===== src/rtl/sync_mode_ctrl.sv =====
// Display sync mode qualifier: measures hsync period and lines/frame, confirms a
// stable 50/60 Hz mode over several frames, then publishes the capture configuration.
module sync_mode_ctrl #(
   parameter int HPER_MIN       = 7800,
   parameter int HPER_MAX       = 8100,
   parameter int CONFIRM_FRAMES = 4
) (
   input  logic        vgaclk_x5,
   input  logic        resetn,
   input  logic        hsync_in,
   input  logic        vsync_in,
   input  logic        col80,
   output logic [30:0] nco_base,
   output logic [9:0]  h_total,
   output logic [8:0]  v_total,
   output logic [8:0]  v_blank,
   output logic        cfg_valid,
   output logic        cfg_strobe,
   output logic        rate50,
   output logic [1:0]  state,
   output logic [13:0] hper,
   output logic [9:0]  lines
);
   typedef enum logic [1:0] {NOSIG = 2'd0, MEASURE = 2'd1, CONFIRM = 2'd2, LOCKED = 2'd3} state_t;

   localparam logic [13:0] PMIN = 14'(HPER_MIN);
   localparam logic [13:0] PMAX = 14'(HPER_MAX);
   localparam logic [3:0]  CFN  = 4'(CONFIRM_FRAMES);

   logic [2:0]  hs_sr, vs_sr;
   logic [1:0]  col_sr;
   logic [13:0] pcnt;
   logic [9:0]  lcnt, line_now;
   logic        bad;
   logic        hrise, vfall, col_s, per_ok, tmo, bad_now, is60, is50, frame_ok;

   assign hrise    = hs_sr[1] & ~hs_sr[2];
   assign vfall    = ~vs_sr[1] & vs_sr[2];
   assign col_s    = col_sr[1];
   assign per_ok   = (pcnt >= PMIN) && (pcnt <= PMAX);
   assign tmo      = (pcnt == '1) || (lcnt == '1);
   // An hsync edge coinciding with the vsync fall still belongs to the ending frame.
   assign line_now = (hrise && lcnt != '1) ? lcnt + 10'd1 : lcnt;
   assign bad_now  = bad | (hrise & ~per_ok);
   assign is60     = (line_now >= 10'd262) && (line_now <= 10'd266);
   assign is50     = (line_now >= 10'd310) && (line_now <= 10'd314);
   assign frame_ok = ~bad_now & (is60 | is50);

   always_ff @(posedge vgaclk_x5 or negedge resetn) begin
      if (!resetn) begin
         hs_sr  <= '0;
         vs_sr  <= '0;
         col_sr <= '0;
         pcnt   <= '0;
         lcnt   <= '0;
         bad    <= 1'b0;
         hper   <= '0;
         lines  <= '0;
      end else begin
         hs_sr  <= {hs_sr[1:0], hsync_in};
         vs_sr  <= {vs_sr[1:0], vsync_in};
         col_sr <= {col_sr[0], col80};
         if (hrise) begin
            hper <= pcnt;
            pcnt <= 14'd1;
         end else if (pcnt != '1) begin
            pcnt <= pcnt + 14'd1;
         end
         if (vfall) lines <= line_now;
         if (tmo || vfall) begin
            lcnt <= '0;
            bad  <= 1'b0;
         end else begin
            lcnt <= line_now;
            bad  <= bad_now;
         end
      end
   end

   state_t     st_q, st_d;
   logic [3:0] cnt_q, cnt_d;
   logic       cand_q, cand_d, miss_q, miss_d, valid_d, load, ld_r50, leave, ccol_q;
   logic [8:0] vt_n;

   always_comb begin
      st_d    = st_q;
      cnt_d   = cnt_q;
      cand_d  = cand_q;
      miss_d  = miss_q;
      valid_d = cfg_valid;
      load    = 1'b0;
      ld_r50  = cand_q;
      leave   = 1'b0;
      if (tmo) begin
         st_d    = NOSIG;
         cnt_d   = '0;
         miss_d  = 1'b0;
         valid_d = 1'b0;
      end else begin
         unique case (st_q)
            NOSIG:   if (hrise && per_ok) st_d = MEASURE;
            MEASURE: if (vfall && frame_ok) begin
               cand_d = is50;
               cnt_d  = 4'd1;
               if (CFN == 4'd1) begin
                  st_d   = LOCKED;
                  load   = 1'b1;
                  ld_r50 = is50;
               end else begin
                  st_d = CONFIRM;
               end
            end
            CONFIRM: if (vfall) begin
               if (frame_ok && is50 == cand_q) begin
                  cnt_d = cnt_q + 4'd1;
                  if (cnt_q + 4'd1 == CFN) begin
                     st_d   = LOCKED;
                     load   = 1'b1;
                     miss_d = 1'b0;
                  end
               end else begin
                  leave = 1'b1;
               end
            end
            LOCKED: if (vfall) begin
               // One bad frame is forgiven; a second in a row drops lock.
               if (!frame_ok) begin
                  if (miss_q) leave = 1'b1;
                  else        miss_d = 1'b1;
               end else if (is50 != cand_q) begin
                  leave = 1'b1;
               end else begin
                  miss_d = 1'b0;
               end
            end
         endcase
         if (leave) begin
            st_d    = MEASURE;
            cnt_d   = '0;
            miss_d  = 1'b0;
            valid_d = 1'b0;
         end
         if (st_q == LOCKED && !leave && col_s != ccol_q) load = 1'b1;
         if (load) valid_d = 1'b1;
      end
   end

   assign vt_n  = ld_r50 ? 9'd312 : 9'd264;
   assign state = st_q;

   always_ff @(posedge vgaclk_x5 or negedge resetn) begin
      if (!resetn) begin
         st_q       <= NOSIG;
         cnt_q      <= '0;
         cand_q     <= 1'b0;
         miss_q     <= 1'b0;
         cfg_valid  <= 1'b0;
         cfg_strobe <= 1'b0;
         rate50     <= 1'b0;
         ccol_q     <= 1'b0;
         nco_base   <= 31'h0A4C6B6F;
         h_total    <= 10'd640;
         v_total    <= 9'd264;
         v_blank    <= 9'd72;
      end else begin
         st_q       <= st_d;
         cnt_q      <= cnt_d;
         cand_q     <= cand_d;
         miss_q     <= miss_d;
         cfg_valid  <= valid_d;
         cfg_strobe <= load;
         if (load) begin
            nco_base <= col_s ? 31'h0CDF864A : 31'h0A4C6B6F;
            h_total  <= col_s ? 10'd800 : 10'd640;
            v_total  <= vt_n;
            v_blank  <= vt_n - (col_s ? 9'd240 : 9'd192);
            rate50   <= ld_r50;
            ccol_q   <= col_s;
         end
      end
   end
endmodule


===== config.mk =====
export PLATFORM = ihp-sg13g2
export DESIGN_NAME = sync_mode_ctrl
export DESIGN_NICKNAME = d
export VERILOG_FILES = /design/src/rtl/sync_mode_ctrl.sv
export SDC_FILE = /design/constraint.sdc
export NUM_CORES = 1
export LEC_CHECK = 0
export BUFFER_PORTS_ARGS = -buffer_cell sg13g2_buf_2
export CAP_MARGIN = 0
export CORE_MARGIN = 35
export CORE_UTILIZATION = 40
export CTS_CLUSTER_SIZE = 7
export DETAILED_ROUTE_END_ITERATION = 10
export PLACE_DENSITY = 0.65
export SLEW_MARGIN = 20
export SYNTH_ARGS = -nofsm -noshare
export SYNTH_HDL_FRONTEND = slang
export SYNTH_SLANG_ARGS = --single-unit

===== constraint.sdc =====
create_clock -name vgaclk_x5 -period 2 [get_ports vgaclk_x5]
set_clock_uncertainty 0.2 [all_clocks]
set_input_delay 0.3 -clock vgaclk_x5 [delete_from_list [all_inputs] [get_ports vgaclk_x5]]
set_output_delay 0.3 -clock vgaclk_x5 [all_outputs]
set_load 0.05 [all_outputs]

# Word level (Yosys, flattened, before mapping)
# Cells that the tools add are included.
word_totals:
  wordCells: 131
  in_bits: 5
  output_inout_bits: 88
  regBits: 128
classes:
  n_bitwise: 11
  reduce_logical: 22
  magnitude_cmp: 6
  n_eq_ne: 18
  addsub: 4
  mux: 50
op_table:
  columns: ["operator", "n"]
  rows:
  - ["$mux W14", 2]
  - ["$mux W27", 1]
  - ["$mux W1", 26]
  - ["$ne A4 B4 Y1 const B", 6]
  - ["$ge A10 B9 Y1 const B", 2]
  - ["$le A10 B9 Y1 const B", 2]
  - ["$mux W10", 2]
  - ["$mux W4", 5]
  - ["$add A14 B1 Y14 const B", 1]
  - ["$eq A14 B14 Y1 const B", 1]
  - ["$ge A14 B13 Y1 const B", 1]
  - ["$le A14 B13 Y1 const B", 1]
  - ["$mux W2", 7]
  - ["$ne A14 B14 Y1 const B", 1]
  - ["$mux W6", 2]
  - ["$reduce_and A6 Y1", 2]
  - ["$add A10 B1 Y10 const B", 1]
  - ["$eq A10 B10 Y1 const B", 1]
  - ["$ne A10 B10 Y1 const B", 1]
  - ["$logic_and A1 B1 Y1", 9]
  - ["$mux W9", 1]
  - ["$sub A9 B8 Y9", 1]
  - ["$pmux W4 S2", 1]
  - ["$reduce_bool A4 Y1", 2]
  - ["other kinds (20)", 32]

# Logic depth before layout (Yosys ltp)
# Gate-level depths: netlist of run 1.
depth:
  ltp_word: 20
  mapped_depth: 11

# Worst setup path before layout of run 1
# OpenSTA, ideal clock, no wires.
synth_timing:
  path_type: "register to register"
  startpoint: "register lcnt[1]"
  endpoint: "register v_total[4]"
  slack_ns: 0.137
  arrival_ns: 1.540
  stages_incl_launch_ff: 12
  n_path_buf: 3
  cell_sequence: "dfrbpq_1 -> nand3_1 -> buf_4 -> o21ai_1 -> nand4_1 -> a221oi_1 -> buf_4 -> nor2_2 -> or3_1 -> buf_8 -> o21ai_1 -> mux2_1"
synth_between:
  elab_chain_len: 18
  elab_cells_between_ends: 33
  classes_between: "add/sub (1); order compare (4); eq/ne (4); mux (14); bitwise (2); reduce/logical (8)"
synth_rtl:
  columns: ["element", "line", "source"]
  rows:
  - ["start: declaration", "33", "logic [9:0] lcnt, line_now;"]
  - ["start signal: assignment", "74", "lcnt <= line_now;"]
  - ["branches (longest 17 deep; another with $add A10 B1 Y10)", null, null]
  - ["$mux W1 *", "94", "if (tmo) begin"]
  - ["named net load", "82", "logic cand_q, cand_d, miss_q, miss_d, valid_d, load, ld_r50, leave, ccol_q;"]
  - ["end signal: assignment", "175", "v_total <= vt_n;"]
  - ["end: declaration", "15", "output logic [8:0] v_total,"]
# Mark *: on every way through the listed nets, which the timed path passes. The select of a mux whose other input is x is not followed.
# A chain may end at the register's enable or synchronous reset.

# Final worst setup path of run 1
layout_timing:
  startpoint: "register lcnt[3]"
  endpoint: "register cnt_q[3]"
layout_between:
  elab_chain_len: 14
  elab_cells_between_ends: 32
  classes_between: "add/sub (1); order compare (4); eq/ne (7); mux (10); bitwise (2); reduce/logical (8)"
layout_rtl:
  columns: ["element", "line", "source"]
  rows:
  - ["branches (longest 14 deep; another with $add A10 B1 Y10)", null, null]
  - ["end signal: assignment", "167", "cnt_q <= cnt_d;"]
  - ["end: declaration", "81", "logic [3:0] cnt_q, cnt_d;"]
# Several ways; the timed one is not identified. The select of a mux whose other input is x is not followed.

==> results of run 1 <==
-- metal layers --
metal   GRT usage [%]  vias up
Metal5              0        -
Metal4              0        2
Metal3           8.11       81
Metal2           11.1     1466
Metal1              -     1674
-- cell usage after synthesis --
master / number / area, um2
a21o_1: 5 / 63.5
a21oi_1: 21 / 191
a221oi_1: 9 / 131
a22oi_1: 3 / 32.5
and2_1: 9 / 81.6
and3_1: 6 / 76.2
and3_2: 1 / 12.7
and4_1: 6 / 87.1
buf_1: 63 / 457
buf_2: 1 / 9.07
buf_4: 6 / 87.1
buf_8: 3 / 70.8
dfrbpq_1: 73 / 3580
inv_1: 18 / 98.0
mux2_1: 16 / 290
nand2_1: 30 / 218
nand2_2: 3 / 32.7
nand2b_1: 7 / 63.5
nand3_1: 18 / 163
nand3b_1: 4 / 50.8
nand4_1: 7 / 76.2
nor2_1: 24 / 174
nor2_2: 1 / 10.9
nor2b_1: 7 / 63.5
nor3_1: 16 / 145
nor3_2: 1 / 16.3
nor4_1: 4 / 43.5
nor4_2: 1 / 21.8
o21ai_1: 37 / 336
or2_1: 7 / 63.5
or3_1: 1 / 12.7
or3_2: 1 / 14.5
or4_1: 4 / 58.1
or4_2: 2 / 32.7
tiehi: 1 / 7.26
tielo: 1 / 7.26
xnor2_1: 8 / 116
xor2_1: 5 / 72.6
-- stage by stage --
stage | utilization (%) | instances | setup TNS (ns) | setup slack (ns)
finish | 48.4 | 541 | 0 | 0.0673
global route | 48.4 | 541 | -0.261 | -0.0566
CTS | 47.6 | 528 | 0 | 0.00849
detailed placement | 44.4 | 496 | -0.147 | -0.0650
global placement | 44.4 | 496 | 0 | 0.0802
floorplan | - | 464 | 0 | 0.137
-- power groups by stage --
| stage | sequential [mW] | clock [mW] | combinational, mW |
|---|---|---|---|
| global placement | 2.16 | 0 | 0.338 |
| CTS | 2.15 | 1.03 | 0.349 |
| global route | 2.16 | 1.08 | 0.384 |
| finish | 2.15 | 1.00 | 0.353 |
| floorplan | 2.23 | 0 | 0.182 |
| detailed placement | 2.17 | 0 | 0.341 |
-- state kept, by name, indices dropped and copies added (netlist names), 2 cells and up --
signal,flops
col_sr,2
lines,10
v_blank,3
pcnt,14
lcnt,10
hs_sr,3
state,2
h_total,2
hper,14
cnt_q,4
vs_sr,3
-- cell type report --
cell class / instances / share of cell area [%]
inverter: 18 / 1.19
clock buffer: 17 / 4.75
timing repair buffer: 126 / 13.4
clock inverter: 7 / 0.462
multi-input combinational: 264 / 33.6
tie: 36 / 3.17
sequential: 73 / 43.4
-- critical path, stage by stage, from the launching register on --
cell      delay (ns)
dfrbpq_2        0.20
nand3_1         0.11
buf_2           0.14
buf_1           0.09
or4_1           0.20
nand3_1         0.09
xor2_1          0.17
buf_1           0.13
nand3_1         0.12
buf_4           0.11
a221oi_1        0.13
o21ai_1         0.09
o21ai_1         0.04
-- worst min path at each step --
stage | endpoint | slack (ns) | start
after floorplan | col_sr[1] | -0.02 | col_sr[0]
after detailed placement | col_sr[1] | -0.02 | col_sr[0]
final | hs_sr[1] | -0.0008 | hs_sr[0]
after global routing | hs_sr[1] | 0.009 | hs_sr[0]
after global placement | col_sr[1] | -0.02 | col_sr[0]
after CTS | hs_sr[1] | 0.002 | hs_sr[0]
-- cell families (layout without fill, tap and decap cells) --
kind of cell / count (synthesis) / count (layout) / synth area share [%]
and+or+nand+nor: 160 / 160 / 21.5
buffers and inverters: 91 / 168 / 10.2
AOI/OAI and AO/OA: 75 / 75 / 10.7
DFF: 73 / 73 / 50.6
muxes: 16 / 16 / 4.11
xor gates and xnor gates: 13 / 13 / 2.67
other: 2 / 36 / 0.206
-- what timing repair did --
action / in CTS / in global routing
pin swaps: 2 / 13
setup buffers: 2 / 13
hold endpoints to repair: 8 / 0
hold buffers: 6 / 0
resized for setup: 1 / 12
endpoints found under the setup margin: 4 / 15
==> results.ini, run 1 <==
[outcome]
status = complete, but fails checks
failed_checks = negative hold slack, max-fanout violations

[floorplan]
taps = 0
placementRows = 34
coreArea_mm2 = 0.0170
die_w_um = 203
start_util_pct = 41.5
die-area_mm2 = 0.0412
pin_count = 93
die_h_um = 203

[setup_path]
crit_path_end_kind = flip-flop
path_max_fanout = 7
cp-start-kind = flip-flop
r2r_cells = 12
r2r_slack_ns = 0.07
crit_type = flip-flop to flip-flop
r2r_start = lcnt[3]
reg2reg_to = cnt_q[3]
critPathLaunch = lcnt[3]
cp-endpoint = cnt_q[3]
arrival_ns = 1.94
cp_data_required_time_ns = 2.01

[sta]
finalCritPeriodShare_pct = 96.6
finalHoldViolCount = 1
worst_pin_slew_ns = 0.285
drv_fanout = 1
max_freq_mhz = 517
fin_hold_ws_ns = -0.000827
post-route-min-period_ns = 1.93
setup_violations = 0
relSlewSlack_pct = 88.7
rsz0062_at_grt = yes
drv_slew = 0

[clock_tree]
clk_path_buf_depth = 2
cts.clk_slew.worst_paths_ns = 0.03
cts_htree_levels = 4
root_buffer = buf_4
clock_latency_ns = 0.34
numCtsBuffers = 17
cts_tree = done
clock_sinks = 73

[logic_synthesis]
ys_ff_latch = 73
ys_seq_area_share_pct = 50.6
syn-cell-area_mm2 = 0.00706
synth_cells = 430
avgSynthCellArea_um2 = 16.4
ys_types = 38
synth_warnings = 1

[layout]
multi_input_area_mm2 = 0.00277
area_delta_synth_final_pct = 16.8
drive_gt1_share_pct = 18.7
regArea_mm2 = 0.00358
fill_cells = 1003
antenna_cells = 0
mostFrequentLayoutCell = dfrbpq_1
final_area_mm2 = 0.00825
final_cell_mix = dfrbpq_1, buf_2, buf_1, o21ai_1, nand2_1
nNetsFinal = 541

[pwr]
power_mw = 3.50
p_sw_mw = 0.685
p_int_mw = 2.82
switching_share_pct = 19.6
peakVddDrop_mv = 3.61
clkPwrFrac_pct = 28.6
p_comb_share_pct = 10.1
power_frac_seq_pct = 61.3
p_leak_nw = 589
pwr_density_cell_mw_per_mm2 = 425

[drt]
viasPerCell = 5.96
drt-metal2-wl_um = 7540
wl_metal4_um = 375
initialDrtViolationCount = 196
vias = 3223
wirelength_um = 14900
drc = 0
ant_nets = 0
routed-wl-metal3_um = 6980
dr.pass1.iters = 4
wl_per_cell_um = 27.5

[placed_design]
place_congestion = 0.544
portBuffers = 56
dpl_cell_area_mm2 = 0.00756
dp_hpwl_um = 11800

[hold_path]
hold_depth = 0
hp-class = flip-flop to flip-flop

[grt]
antenna_found_initial = 0
grt_start_max_net_pins = 17
track_usage_pct = 4.72
grt_pass1_wl_um = 22000
grt_overflow_total = 0
grt_pass1_vias = 3198

[run]
maxCapViolations = 0

No activity file was read; power rests on OpenSTA's default activity.
==> run 2, diff against run 1 <==
Settings changed: CORE_ASPECT_RATIO from default to 0.6, REMOVE_ABC_BUFFERS from default to 1.
==> results.ini, run 2 (same netlist as run 1, synthesis figures left out) <==
[layout]
reg_top3 = hper x14, pcnt x14
nNetsFinal = 539
mostFrequentLayoutCell = dfrbpq_1
final_cell_mix = dfrbpq_1, buf_2, buf_1, o21ai_1, nand2_1
fin_cells = 539
area_delta_synth_final_pct = 22.1
drive_gt1_share_pct = 19.1
antenna_cells = 0
fill_cells = 968
final_util_pct = 51.2

[setup_path]
critPathBufInv = 3
path_max_fanout = 8
worst_path_max_delay_cell = or4_1
cpPeakStageDelay_ns = 0.21
arrival_ns = 1.92
critical_path_depth = 11
cp_data_required_time_ns = 1.97
crit_type = flip-flop to flip-flop
cp-start-kind = flip-flop
critPathMostFrequentCell = nand3_1
critPathTopFamily = simple AND/OR/NAND/NOR gates
path_cells = nand3_1, buf_2, or4_1, nand3_1, buf_1, xor2_1, buf_1, nand3_1, a221oi_1, o21ai_1, o21ai_1
reg2reg_to = cnt_q[3]
r2r_cells = 11
crit_path_end_kind = flip-flop
r2r_slack_ns = 0.05
r2r_start = lcnt[3]

[drt]
dr.pass1.iters = 4
viasPerCell = 5.86
wl_per_cell_um = 28.2
wirelength_um = 15200
ant_nets = 0
drc = 0
initialDrtViolationCount = 152
vias = 3159

[floorplan]
die-area_mm2 = 0.0418
coreArea_mm2 = 0.0168
pin_count = 93
die_h_um = 173
start_util_pct = 41.9
die_w_um = 242
taps = 0
placementRows = 26

[sta]
max_freq_mhz = 512
worst_pin_slew_ns = 0.261
drv_fanout = 1
fin_hold_ws_ns = 0.000991
rsz0062_at_grt = yes
post-route-min-period_ns = 1.95
relSlewSlack_pct = 89.6
finalHoldViolCount = 0
drv_slew = 0
finalCritPeriodShare_pct = 97.7
setup_violations = 0

[clock_tree]
numCtsBuffers = 17
cts.clk_slew.worst_paths_ns = 0.03
clock_sinks = 73
cts_tree = done
clock_latency_ns = 0.30
cts_htree_levels = 4
root_buffer = buf_8
clk_path_buf_depth = 2

[placed_design]
placedCellCount = 497
portBuffers = 56
dp_hpwl_um = 11900
place_congestion = 0.483

[grt]
grt_pass1_vias = 3190
antenna_found_initial = 0
grt_pass1_wl_um = 22300
grt_overflow_total = 0
track_usage_pct = 4.74
grt_start_max_net_pins = 17

[run]
maxCapViolations = 0

[pwr]
power_mw = 4.22
pwr_density_cell_mw_per_mm2 = 489
peakVddDrop_mv = 8.72
p_leak_nw = 564

[hold_path]
min_to = hs_sr[1]
hold_depth = 0
hold_start = hs_sr[0]
hp-class = flip-flop to flip-flop

[outcome]
status = complete, but fails checks
failed_checks = max-fanout violations

[run 2: cell count changes in the layout (fill, tap and decap cells not counted), sizes merged]
cell         change
dlygate4sd3      -1
buf              -1
[run 2: how the worst max path moves through the flow]
stage	start	to	slack (ns)
detailed placement	hs_sr[2]	cnt_q[2]	-0.03
global placement	hs_sr[2]	cnt_q[1]	0.05
floorplan	h_total[5]	v_total[4]	-0.38
global route	hs_sr[2]	v_blank[4]	-0.1
finish	lcnt[3]	cnt_q[3]	0.05
CTS	hs_sr[2]	cnt_q[3]	0.005
[run 2: report_power, final]
group / internal [mW] / switching (mW)
clock: 1.21 / 0.504
sequential: 2.10 / 0.0490
combinational: 0.103 / 0.253
[run 2: area by class of cell]
cell class,instances,area [um2],area share [%]
multi-input combinational,264,2790,32.3
sequential,73,3580,41.5
clock inverter,7,38.1,0.442
timing repair buffer,124,1110,12.9
clock buffer,17,749,8.69
tie,36,261,3.03
inverter,18,98.0,1.14
[run 2: stage by stage]
stage	area [um2]	setup TNS, ns	setup WS [ns]
3_3_place_gp	7560	0	0.0521
2_1_floorplan	6690	-2.40	-0.380
3_5_place_dp	7560	-0.0509	-0.0288
6_report	8630	0	0.0456
5_1_grt	8630	-0.796	-0.0963
4_1_cts	8440	0	0.00468
[run 2: repair_timing]
item | CTS | global route
setup endpoints to repair | 3 | 15
hold endpoints to repair | 5 | 0
hold buffers | 5 | 0
resized for setup | 0 | 19
pin swaps | 1 | 16
gates cloned | 0 | 0
setup buffers | 1 | 12
[run 2: per-layer routing]
layer	part of all wire, %	wire (um)	up-vias	global-route usage, %
Metal4	0.90	137	2	0
Metal2	57	8710	1445	11.5
Metal5	0.0066	1	-	0
Metal1	-	-	1670	-
Metal3	42	6340	42	7.78
